--- config.mk ---
export PLATFORM = ihp-sg13g2
export DESIGN_NAME = oq_fifo_axis_reader
export DESIGN_NICKNAME = d
export VERILOG_FILES = /design/src/rtl/oq_fifo_axis_reader.sv
export SDC_FILE = /design/constraint.sdc
export NUM_CORES = 1
export LEC_CHECK = 0
export ABC_AREA = 1
export BUFFER_PORTS_ARGS = -buffer_cell sg13g2_buf_2
export CORE_UTILIZATION = 40
export DETAILED_ROUTE_END_ITERATION = 8
export HOLD_SLACK_MARGIN = 0.15
export SYNTH_ARGS = -nofsm -noshare
export SYNTH_HDL_FRONTEND = slang
export SYNTH_SLANG_ARGS = --single-unit
--- constraint.sdc ---
create_clock -name axi_aclk -period 5.8 [get_ports axi_aclk]
set_input_delay 0 -clock axi_aclk [delete_from_list [all_inputs] [get_ports axi_aclk]]
set_output_delay 0 -clock axi_aclk [all_outputs]
set_load 0.01 [all_outputs]
--- src/rtl/oq_fifo_axis_reader.sv ---
// Output-queue FIFO reader: pops a standard-read FIFO into a credit-managed buffer and drives AXI4-Stream.
// Optional macro OQ_READER_DROP_ERR_EN discards packets whose first entry carries err=1.
module oq_fifo_axis_reader #(
    parameter int C_M_AXIS_DATA_WIDTH  = 64,
    parameter int C_M_AXIS_TUSER_WIDTH = 128,
    parameter int BUF_DEPTH            = 4,
    localparam int KEEP_W  = C_M_AXIS_DATA_WIDTH / 8,
    localparam int ENTRY_W = C_M_AXIS_DATA_WIDTH + KEEP_W + C_M_AXIS_TUSER_WIDTH + 2
) (
    input  logic                            axi_aclk,
    input  logic                            axi_resetn,
    input  logic [ENTRY_W-1:0]              fifo_dout,
    input  logic                            fifo_valid,
    input  logic                            fifo_empty,
    output logic                            fifo_rd_en,
    output logic [C_M_AXIS_DATA_WIDTH-1:0]  m_axis_tdata,
    output logic [KEEP_W-1:0]               m_axis_tkeep,
    output logic [C_M_AXIS_TUSER_WIDTH-1:0] m_axis_tuser,
    output logic                            m_axis_tlast,
    output logic                            m_axis_tvalid,
    input  logic                            m_axis_tready,
    output logic [31:0]                     pkt_count,
    output logic [31:0]                     drop_count
);
    localparam int IDX_W    = $clog2(BUF_DEPTH);
    localparam int PTR_W    = IDX_W + 1;
    localparam int PAY_W    = ENTRY_W - 1;
    localparam int KEEP_LO  = C_M_AXIS_DATA_WIDTH;
    localparam int USER_LO  = KEEP_LO + KEEP_W;
    localparam int LAST_BIT = USER_LO + C_M_AXIS_TUSER_WIDTH;
    localparam int ERR_BIT  = LAST_BIT + 1;

`ifdef OQ_READER_DROP_ERR_EN
    typedef enum logic [1:0] {ST_SOP, ST_MOP, ST_DROP} state_t;
`else
    typedef enum logic [1:0] {ST_SOP, ST_MOP} state_t;
`endif

    state_t           state_q, state_d;
    logic [PTR_W-1:0] wr_ptr_q, wr_ptr_d;
    logic [PTR_W-1:0] rd_ptr_q, rd_ptr_d;
    logic             inflight_q, inflight_d;
    logic [31:0]      pkt_count_q, pkt_count_d;
    logic [PAY_W-1:0] mem_q [BUF_DEPTH];
    logic [PAY_W-1:0] mem_d [BUF_DEPTH];

    logic [PTR_W-1:0] occupancy;
    logic [PAY_W-1:0] head;
    logic             accept;
    logic             push;
    logic             pop;
    logic             entry_last;

    assign occupancy = wr_ptr_q - rd_ptr_q;

    // Credit: an outstanding read always has a guaranteed slot when its data returns.
    assign fifo_rd_en = !fifo_empty &&
                        (({1'b0, occupancy} + {{PTR_W{1'b0}}, inflight_q}) < (PTR_W+1)'(BUF_DEPTH));

    assign head          = mem_q[rd_ptr_q[IDX_W-1:0]];
    assign m_axis_tvalid = (occupancy != '0);
    assign m_axis_tdata  = head[C_M_AXIS_DATA_WIDTH-1:0];
    assign m_axis_tkeep  = head[USER_LO-1:KEEP_LO];
    assign m_axis_tuser  = head[LAST_BIT-1:USER_LO];
    assign m_axis_tlast  = head[LAST_BIT];
    assign pkt_count     = pkt_count_q;

    assign accept     = fifo_valid && inflight_q;
    assign pop        = m_axis_tvalid && m_axis_tready;
    assign entry_last = fifo_dout[LAST_BIT];

`ifdef OQ_READER_DROP_ERR_EN
    logic [31:0] drop_count_q, drop_count_d;
    logic        entry_err;
    logic        drop_inc;

    assign entry_err  = fifo_dout[ERR_BIT];
    assign drop_count = drop_count_q;
`else
    logic unused_err;

    assign unused_err = fifo_dout[ERR_BIT];
    assign drop_count = '0;
`endif

    // NOTE: every always_comb output gets a default first so no path leaves it unassigned (no latch).
    always_comb begin
        state_d = state_q;
        push    = 1'b0;
`ifdef OQ_READER_DROP_ERR_EN
        drop_inc = 1'b0;
`endif
        if (accept) begin
            case (state_q)
                ST_SOP: begin
                    push = 1'b1;
                    if (!entry_last) state_d = ST_MOP;
`ifdef OQ_READER_DROP_ERR_EN
                    if (entry_err) begin
                        push     = 1'b0;
                        state_d  = entry_last ? ST_SOP : ST_DROP;
                        drop_inc = entry_last;
                    end
`endif
                end
                ST_MOP: begin
                    push = 1'b1;
                    if (entry_last) state_d = ST_SOP;
                end
`ifdef OQ_READER_DROP_ERR_EN
                ST_DROP: begin
                    if (entry_last) begin
                        state_d  = ST_SOP;
                        drop_inc = 1'b1;
                    end
                end
`endif
                default: state_d = ST_SOP;
            endcase
        end
    end

    always_comb begin
        mem_d = mem_q;
        if (push) mem_d[wr_ptr_q[IDX_W-1:0]] = fifo_dout[PAY_W-1:0];
    end

    always_comb begin
        wr_ptr_d    = wr_ptr_q + PTR_W'(push);
        rd_ptr_d    = rd_ptr_q + PTR_W'(pop);
        pkt_count_d = pkt_count_q + 32'(pop && m_axis_tlast);
        if (fifo_rd_en)      inflight_d = 1'b1;
        else if (fifo_valid) inflight_d = 1'b0;
        else                 inflight_d = inflight_q;
    end

    // NOTE: sequential state uses non-blocking (<=) so every flop samples pre-edge values.
    always_ff @(posedge axi_aclk or negedge axi_resetn) begin
        if (!axi_resetn) begin
            state_q     <= ST_SOP;
            wr_ptr_q    <= '0;
            rd_ptr_q    <= '0;
            inflight_q  <= 1'b0;
            pkt_count_q <= '0;
            // NOTE: the buffer is reset because its head drives m_axis_* directly and must read 0.
            for (int i = 0; i < BUF_DEPTH; i++) mem_q[i] <= '0;
        end else begin
            state_q     <= state_d;
            wr_ptr_q    <= wr_ptr_d;
            rd_ptr_q    <= rd_ptr_d;
            inflight_q  <= inflight_d;
            pkt_count_q <= pkt_count_d;
            mem_q       <= mem_d;
        end
    end

`ifdef OQ_READER_DROP_ERR_EN
    assign drop_count_d = drop_count_q + 32'(drop_inc);

    always_ff @(posedge axi_aclk or negedge axi_resetn) begin
        if (!axi_resetn) drop_count_q <= '0;
        else             drop_count_q <= drop_count_d;
    end
`endif

endmodule

== Word-level counts from Yosys, hierarchy flattened ==
Index checks and enable logic that the tools add are counted.

* $add $sub $neg: 5
* $lt $le $gt $ge: 4
* Eq/ne operators: 3
* Mux-type cells: 13
* Bitwise logic cells: 2
* Reductions and logical operators: 11

{| class="wikitable"
|+ Operators with widths
! cell !! number
|-
| $bwmux 804 || 1
|-
| $mux 201 || 3
|-
| $bmux 201 s2 || 1
|-
| $demux 201 s2 || 1
|-
| $add 32x1->32 || 1
|-
| $add 3x1->3 || 2
|-
| $ge 3x3->1 const B || 2
|-
| $not 2->3 || 2
|-
| $logic_and 1x1->1 || 5
|-
| $add 3x1->4 || 1
|-
| $lt 4x3->1 const B || 1
|-
| $mux 1 || 4
|-
| $mux 2 || 2
|-
| $ne 2x2->1 const B || 2
|-
| $pmux 2 s2 || 1
|-
| $lt 3x1->1 const B || 1
|-
| $reduce_and 3->1 || 1
|-
| $reduce_bool 3->1 || 1
|-
| $sub 3x3->3 || 1
|-
| $eq 2x1->1 const B || 1
|-
| $logic_not 2->1 || 1
|-
| $reduce_bool 2->1 || 1
|-
| $reduce_or 2->1 || 1
|-
| $logic_not 1->1 || 1
|}

* Register bits: 845
* Bits of input ports: 207
* Output and inout port bits: 267

== Depth between registers and ports, before layout ==
Gate-level depths: netlist of run 1.

* Depth after elaboration: 6
* Gate-level depth with buffers: 21
* Depth with buffers taken out: 17

== Least setup slack after synthesis of run 1 ==
OpenSTA, ideal clock, no wires.

* Path kind: register to register
* Start: register wr_ptr_q[1]
* End: register pkt_count_q[28] (netlist: pkt_count[28])
* Library setup time: 0.118 ns
* Arrival time: 2.039 ns
* Setup slack: 3.643 ns
* Stages on the path, launching flop included: 22
* Path buffers: 4
* Cells stage by stage: dfrbpq_1 buf_16 inv_8 nor2_2 inv_2 o21ai_1 nand2_2 nand3_1 nand4_1 buf_4 nor3_2 nand4_1 buf_4 nor3_2 nand4_1 nor3_2 nand3_1 buf_4 nor2_2 nand3_1 nand2_2 nand2_2

* Word-level cells in the longest chain between the ends: 5

{| class="wikitable"
|+ Ends and longest elaborated chain
! what !! line !! RTL
|-
| from (decl) || 40 || <nowiki>logic [PTR_W-1:0] wr_ptr_q, wr_ptr_d;</nowiki>
|-
| from (signal assigned) || 149 || <nowiki>wr_ptr_q <= wr_ptr_d;</nowiki>
|-
| $sub 3x3->3 || 54 || <nowiki>assign occupancy = wr_ptr_q - rd_ptr_q;</nowiki>
|-
| $reduce_bool 3->1 || 61 || <nowiki>assign m_axis_tvalid = (occupancy != '0);</nowiki>
|-
| via m_axis_tvalid || 20 || <nowiki>output logic m_axis_tvalid,</nowiki>
|-
| $logic_and 1x1->1 || 69 || <nowiki>assign pop = m_axis_tvalid && m_axis_tready;</nowiki>
|-
| $logic_and 1x1->1 || 131 || <nowiki>pkt_count_d = pkt_count_q + 32'(pop && m_axis_tlast);</nowiki>
|-
| $add 32x1->32 || 131 ||
|-
| via pkt_count_d[28] || 43 || <nowiki>logic [31:0] pkt_count_q, pkt_count_d;</nowiki>
|-
| to (signal assigned) || 152 || <nowiki>pkt_count_q <= pkt_count_d;</nowiki>
|-
| to (decl) || 43 ||
|}

The timed path passes the listed nets, and every way through them passes these cells.
A chain may end at the register's enable or synchronous reset.

== Final worst setup path of run 1 ==
* Start: register rd_ptr_q[0]
* End: register pkt_count_q[28] (netlist: pkt_count[28])

* Word-level cells in the longest chain between the ends: 6
* Elaborated cells on any way between the ends: 9

{| class="wikitable"
|+ Ends and longest elaborated chain
! what !! line !! RTL
|-
| from (decl) || 41 || <nowiki>logic [PTR_W-1:0] rd_ptr_q, rd_ptr_d;</nowiki>
|-
| from (signal assigned) || 150 || <nowiki>rd_ptr_q <= rd_ptr_d;</nowiki>
|-
| parallel branches: the longest is 4 deep, another holds $sub 3x3->3 || n/a ||
|-
| $logic_and 1x1->1 (*) || 131 ||
|-
| $add 32x1->32 (*) || 131 ||
|-
| via pkt_count_d[28] || 43 ||
|}

Mark *: on every way through the listed nets, which the timed path passes. The select of a mux whose other input is x is not followed.

==> impl_results.rst, run 1 <==
.. list-table::
   :header-rows: 1

   * - Metric
     - Value
   * - Top-count cell post-synth
     - nand2_1
   * - Level count of the clock H-tree
     - 4
   * - Routed Metal4 length
     - 3130 microns
   * - Crit Reg-Reg Endpoint
     - pkt_count[28]
   * - CTS-repair resized insts
     - 0
   * - Overflow left after global routing
     - 0
   * - Transition time of the tightest slew-check pin
     - 0.363 ns
   * - Post-DR vias/cell
     - 6.19
   * - Area post-placement
     - 74,200 sq um
   * - Yosys synthesis warning count
     - 1
   * - WHS Path Cells
     - 4
   * - Pin count of the biggest net entering global routing
     - 17
   * - Flip-flop and latch count after synthesis
     - 843
   * - Type of element launching the critical path
     - flip-flop
   * - Master of the slowest instance on the critical path
     - nand4_1
   * - Minimum period implied by the final worst setup slack
     - 3.31 ns
   * - Number of detailed-routing iterations run before antenna repair
     - 5
   * - Data arrival time of the critical path
     - 3.55 ns
   * - Number of input and output port buffers inserted
     - 440
   * - Detailed-routing wirelength on Metal2
     - 76,800 microns
   * - Summed instance area of the synthesized netlist
     - 68,400 sq um
   * - Final worst setup slack
     - 2.49 ns
   * - Clock buffers created by TritonCTS
     - 123
   * - CP max stage delay
     - 0.29 ns
   * - Latest clock arrival within the worst-skew pair
     - 0.37 ns
   * - Post-placement worst setup slack
     - 2.50 ns
   * - TritonCTS clock tree
     - built
   * - Area of combinational cells with multiple inputs
     - 23,100 sq um
   * - Number of global-route vias before repair
     - 33,137
   * - Min-Delay Startpoint
     - fifo_dout[194]
   * - IR Drop Worst-Case VDD
     - 0.00542 V
   * - Gate count of the mapped netlist
     - 4,162
   * - Area used by sequential logic in the layout
     - 41,300 sq um
   * - Starting density of the core
     - 40.2%
   * - Hold Vio Cnt, Final
     - 0
   * - Post-CTS setup buffer count
     - 0
   * - Failing checks
     - fanout limit
   * - Unrepaired setup endpoints after global routing
     - false
   * - Top cells by instance count after synthesis
     - 1,230 x nand2_1, 843 x dfrbpq_1, 806 x o21ai_1
   * - Clock Pin Slew Worst Setup and Hold Paths
     - 0.03 ns
   * - Critical Setup Path Class
     - reg2reg
   * - Outcome
     - complete, but fails checks
   * - Antenna Cells
     - 0
   * - Total power density per cell area
     - 277 nW/um^2
   * - Num Clock Sinks
     - 843
   * - Dominant cell type by area after synthesis
     - dfrbpq_1
   * - Post-synth cell types
     - 27
   * - Max cap viols
     - 0
   * - Num rows
     - 109
   * - Pins over their fanout limit
     - 1
   * - Area fraction of the dominant cell type after synthesis
     - 60.4%
   * - Clk Tree Root Cell
     - buf_16
   * - Post-Syn Area per Cell
     - 16.4 sq um
   * - Placer's final routability congestion estimate
     - 0.554
   * - Number of filler cells placed in the layout
     - 9,543
   * - Proportion of layout cells with a drive suffix above 1
     - 11.4%
   * - Number of antenna violations at the first check in global routing
     - 0
   * - GRT Total Usage
     - 9.42%
   * - CP Max Fanout
     - 8
   * - I/O pins
     - 474
   * - Routed Antenna Nets
     - 0
   * - Category of the worst setup path capture point
     - flip-flop
   * - Hold Worst Slack
     - 0.256 ns
   * - Accumulated negative setup slack
     - 0 ns
   * - Fmax
     - 302 MHz
   * - Total die area
     - 201,000 sq um
   * - DRC marker count from the first detailed-route iteration
     - 1,710
   * - Metal3 wire length
     - 71,000 microns
   * - Well-Tap Cells
     - 0
   * - Prevailing post-synth register cell
     - dfrbpq_1
   * - Worst Skew
     - 0.00941 ns
   * - Uppermost layer routed
     - Metal5
   * - Ratio of final minimum period to clock period
     - 57.0%
   * - Endpoint, Worst Hold
     - mem_q[797]
   * - Net total in the final layout
     - 5,404
   * - Headroom to the max-slew limit
     - 85.5%
   * - Static Leak
     - 6020 nW
   * - Worst hold path type
     - in2reg
   * - DIE HEIGHT
     - 449 microns
   * - Detailed-route wire length
     - 151,000 microns
   * - Finish-stage setup viols
     - 0
   * - Startpoint of the most critical register-to-register path
     - rd_ptr_q[0]
   * - Global-route wire length before repair
     - 231,000 microns
   * - Final count of pins violating max slew
     - 0
   * - DIE WIDTH
     - 449 microns
   * - Maximum count of clock buffers along a single path
     - 3
   * - Placeable core area
     - 170,000 sq um
   * - R2R Setup Slk
     - 2.49 ns
   * - Number of remaining DRC errors
     - 0
   * - FF-to-FF path depth
     - 17
   * - Leading post-synthesis cells by cell area
     - dfrbpq_1 60%, nand2_1 13%, o21ai_1 11%
   * - Synth-to-layout area growth
     - 22.0%
   * - Sequential-to-total area share from yosys stat
     - 60.4%
   * - Via count of the routed design
     - 32,187
   * - Crit path cell chain
     - buf_1 > buf_1 > nand2_2 > a21oi_1 > nand2b_2 > nand3_1 > nand4_1 > nor3_2 > nand4_1 > nor3_2 > nand4_1 > nor3_2 > nand3_1 > nor2_2 > nand3_1 > nand2_2 > nand2_2
   * - Average routed wire per standard cell
     - 29.0 microns
   * - Post-detail-place hpwl
     - 114,000 microns
   * - Worst Path Required
     - 6.04 ns
   * - Post-route standard cell area excluding fillers
     - 83,500 sq um
## what timing repair did
item / in CTS / in global routing
hold endpoints to repair: 839 / 0
endpoints found under the setup margin: 0 / 0
hold buffers: 207 / 0
## registers in the layout (all words and copies together) (netlist names)
register,count
mem_q,804
pkt_count,32
rd_ptr_q,3
wr_ptr_q,3
inflight_q,1
## power by group
group	switching, mW	total, mW	internal [mW]
registers	0.817	12.1	11.3
clock network	1.71	4.97	3.25
logic	3.80	6.07	2.27
total	6.33	23.2	16.8
## logic make-up after synthesis
group           Yosys count  share of synthesized area, %
simple gates           1289                          13.9
xor+xnor                 29                         0.615
other cells               1                        0.0106
compound gates         1417                          19.3
flops                   843                          60.4
buf+inv                 583                          5.83
## cell type report
cell class / instances / share of cell area, %
Clock buffer: 130 / 7.06
Inverter: 228 / 1.53
Multi-Input combinational cell: 2735 / 27.7
Sequential cell: 843 / 49.5
Tie cell: 32 / 0.278
Timing Repair Buffer: 1234 / 13.9
## how the worst max path moves through the flow
stage                      from             to  slack (ns)  depth (start not counted)
floorplan           wr_ptr_q[1]  pkt_count[28]        3.64                         21
global placement    rd_ptr_q[0]  pkt_count[29]        2.58                         17
detailed placement  rd_ptr_q[0]  pkt_count[28]        2.50                         17
CTS                 rd_ptr_q[0]  pkt_count[28]        2.48                         17
global route        rd_ptr_q[0]  pkt_count[28]        2.13                         17
finish              rd_ptr_q[0]  pkt_count[28]        2.49                         17
## metrics by stage
stage / total power, mW / instances / utilization [%]
2_1_floorplan: 15.4 / 4193 / -
3_3_place_gp: 18.0 / 4865 / 43.6
6_report: 23.2 / 5202 / 49.0
5_1_grt: 24.3 / 5202 / 49.0
3_5_place_dp: 18.1 / 4865 / 43.6
4_1_cts: 23.2 / 5202 / 49.0
## critical path, delay by kind of cell, from the launching register on
kind / cells / cell delay (ns)
compound gates: 1 / 0.11
flops: 1 / 0.23
buf+inv: 2 / 0.45
simple gates: 14 / 2.43
## placed cells by master (no fill, tap or decap), types with 6 or more instances in the layout
cell type and instances:
o21ai_1 806, buf_1 587, nor2_1 20, nand2_1 1230, inv_1 223, a21oi_1 410
xnor2_1 18, dfrbpq_1 843, nand3_1 6, buf_16 130, nand2_2 8, a22oi_1 201
tielo 32, buf_2 440, xor2_1 11, dlygate4sd3_1 207
## routing by layer
metal | vias up | GRT usage [%]
Metal1 | 16557 | -
Metal2 | 15100 | 22.1
Metal3 | 526 | 16.1
Metal4 | 4 | 0.0165
Metal5 | - | 0
Power figures use the tool's default switching activity.
==> inputs of run 2 (changes only) <==
clock period = 2.85 ns   (was 5.8 ns; I/O delays follow)
==> run 2 against run 1 <==
Net effect: the run still ends with fanout limit unresolved; setup slack got worse by 2.2 ns; global-route usage up 0.19 points; combinational power up 100%; largest power group unchanged; highest routed layer unchanged.
==> impl_results.rst, run 2 (synthesis gave the netlist of run 1 again) <==
.. list-table::
   :header-rows: 1

   * - Metric
     - Value
   * - Outcome
     - complete, but fails checks
   * - Failing checks
     - fanout limit
   * - Number of detailed-routing iterations run before antenna repair
     - 7 (+2)
   * - DIE HEIGHT
     - 449 microns (unchanged)
   * - IR Drop Worst-Case VDD
     - 0.0141 V (+160%)
   * - Number of antenna violations at the first check in global routing
     - 0 (unchanged)
   * - Cell mode on critical path
     - buf_1
   * - CP Max Fanout
     - 8 (unchanged)
   * - Type of element launching the critical path
     - flip-flop
   * - Average routed wire per standard cell
     - 29.3 microns (+1.2%)
   * - I/O pins
     - 474 (unchanged)
   * - Placed cell count
     - 4,901 (+0.74%)
   * - Max cap viols
     - 0 (unchanged)
   * - Starting density of the core
     - 40.2% (unchanged)
   * - TritonCTS clock tree
     - built
   * - Combined buffer and inverter count along the critical path
     - 11 (+9)
   * - Finished Layout Cells
     - 5,238 (+0.69%)
   * - Antenna Cells
     - 0 (unchanged)
   * - Global-route wire length before repair
     - 235,000 microns (+1.7%)
   * - Well-Tap Cells
     - 0 (unchanged)
   * - Net total in the final layout
     - 5,440 (+0.67%)
   * - Num rows
     - 109 (unchanged)
   * - Via count of the routed design
     - 32,470 (+0.88%)
   * - Family with the most delay on the worst path
     - buffers and inverters
   * - Static Leak
     - 5980 nW (-0.57%)
   * - DRC marker count from the first detailed-route iteration
     - 1,807 (+5.7%)
   * - GRT Total Usage
     - 9.61% (+0.19 points)
   * - Placeable core area
     - 170,000 sq um (unchanged)
   * - Final count of pins violating max slew
     - 0 (unchanged)
   * - Post-detail-place hpwl
     - 116,000 microns (+2.0%)
   * - Worst hold path type
     - in2reg
   * - Headroom to the max-slew limit
     - 78.0% (-7.5 points)
   * - Clk Tree Root Cell
     - buf_16
   * - Number of flip-flops under the largest register name
     - 804 (unchanged)
   * - CP max stage delay
     - 0.22 ns (-0.07 ns)
   * - Level count of the clock H-tree
     - 4 (unchanged)
   * - Fmax
     - 390 MHz
   * - Detailed-route wire length
     - 154,000 microns (+1.9%)
   * - Pin count of the biggest net entering global routing
     - 17 (unchanged)
   * - Pins over their fanout limit
     - 1 (unchanged)
   * - DIE WIDTH
     - 449 microns (unchanged)
   * - Data arrival time of the critical path
     - 2.57 ns (-0.98 ns)
   * - Clock buffers created by TritonCTS
     - 123 (unchanged)
   * - Number of remaining DRC errors
     - 0 (unchanged)
   * - Accumulated negative setup slack
     - 0 ns (unchanged)
   * - Number of input and output port buffers inserted
     - 440 (unchanged)
   * - Number of filler cells placed in the layout
     - 9,575 (+0.34%)
   * - Total die area
     - 201,000 sq um (unchanged)
   * - Top register by number of flip-flops
     - mem_q
   * - Worst Skew
     - 0.00657 ns (-0.00284 ns)
   * - Category of the worst setup path capture point
     - output port
   * - Hold Vio Cnt, Final
     - 0 (unchanged)
   * - Most used cells in the layout excluding fill and tap cells
     - 1,230 x nand2_1, 843 x dfrbpq_1, 806 x o21ai_1
   * - Master of the slowest instance on the critical path
     - dfrbpq_1
   * - Minimum period implied by the final worst setup slack
     - 2.57 ns
   * - Latest clock arrival within the worst-skew pair
     - 0.36 ns (about the same)
   * - Clock Pin Slew Worst Setup and Hold Paths
     - 0.03 ns (about the same)
   * - Finish-stage setup viols
     - 0 (unchanged)
   * - Worst Path Required
     - 2.85 ns (-3.19 ns)
   * - Commonest non-fill, non-tap cell in the layout
     - nand2_1
   * - Post-DR vias/cell
     - 6.20 (+0.19%)
   * - Num Clock Sinks
     - 843 (unchanged)
   * - Critical Setup Path Class
     - reg2out
   * - Transition time of the tightest slew-check pin
     - 0.551 ns (+0.188 ns)
   * - Overflow left after global routing
     - 0 (unchanged)
   * - Number of global-route vias before repair
     - 33,426 (+0.87%)
   * - Maximum count of clock buffers along a single path
     - 3 (unchanged)
   * - Ratio of final minimum period to clock period
     - 90.0%
   * - Placer's final routability congestion estimate
     - 0.563 (+1.6%)
   * - Routed Antenna Nets
     - 0 (unchanged)
   * - Synth-to-layout area growth
     - 22.5%
   * - Proportion of layout cells with a drive suffix above 1
     - 12.0% (+0.63 points)
   * - Unrepaired setup endpoints after global routing
     - false
   * - Crit path cell chain
     - inv_2 > buf_1 > buf_1 > buf_2 > buf_1 > buf_1 > buf_1 > buf_2 > buf_1 > buf_1 > nand2_1 > a22oi_1 > buf_2
   * - Total power density per cell area
     - 564 nW/um^2 (+100%)
run 2: area by class of cell:
| class | instances | area (sq um) | area share, % |
|---|---|---|---|
| tie cells | 32 | 232 | 0.277 |
| inverters | 228 | 1280 | 1.52 |
| flip-flops and latches | 843 | 41300 | 49.3 |
| clock buffers | 130 | 5900 | 7.03 |
| multi-input cells | 2735 | 23100 | 27.6 |
| repair buffers | 1270 | 12000 | 14.3 |
run 2: where the power goes:
group | switching, mW | total (mW) | internal, mW
logic | 7.76 | 12.4 | 4.69
registers | 1.73 | 24.7 | 23.0
clock network | 3.50 | 10.1 | 6.61
total | 13.0 | 47.3 | 34.3
run 2: layer usage:
metal	vias up	wire, microns	GRT usage (%)	share of wire, %
Metal5	-	10	0	0.0065
Metal4	4	2720	0	1.8
Metal3	474	71500	16.2	47
Metal2	15332	79500	22.7	52
Metal1	16660	-	-	-
run 2: worst min-delay path: cells and delay by family:
family / cells / cell delay [ns]
buffers and inverters: 3 / 0.50
AO/OA/AOI/OAI: 1 / 0.07
run 2: path summary, 6_finish.rpt:
check	start	end	slack [ns]	depth (start not counted)
min in group asynchronous	axi_resetn	mem_q[210]	0.44	3
hold reg to reg	mem_q[258]	mem_q[258]	0.29	2
max in group asynchronous	axi_resetn	mem_q[487]	1.51	7
setup reg to reg	rd_ptr_q[0]	pkt_count[28]	0.43	17
setup / recovery	rd_ptr_q[0]	m_axis_tuser[13]	0.28	13
hold / removal	fifo_dout[32]	mem_q[32]	0.25	4
run 2: repair_timing:
item	4_1_cts	5_1_grt
setup buffers	0	2
endpoints found under the hold margin	841	0
endpoints found under the setup margin	0	17
hold buffers	205	0
resized for setup	0	4
run 2: metrics by stage:
| stage | power (mW) | area, sq um | hold WS [ns] | utilization, % | worst slack [ns] |
|---|---|---|---|---|---|
| 2_1_floorplan | 31.4 | 68700 | 0.0440 | - | 0.693 |
| 3_3_place_gp | 36.7 | 74600 | 0.238 | 43.8 | 0.373 |
| 3_5_place_dp | 37.0 | 74600 | 0.239 | 43.8 | 0.284 |
| 4_1_cts | 47.4 | 83800 | 0.152 | 49.2 | 0.0746 |
| 5_1_grt | 49.6 | 83800 | 0.162 | 49.2 | 0.0235 |
| 6_report | 47.3 | 83800 | 0.255 | 49.2 | 0.285 |
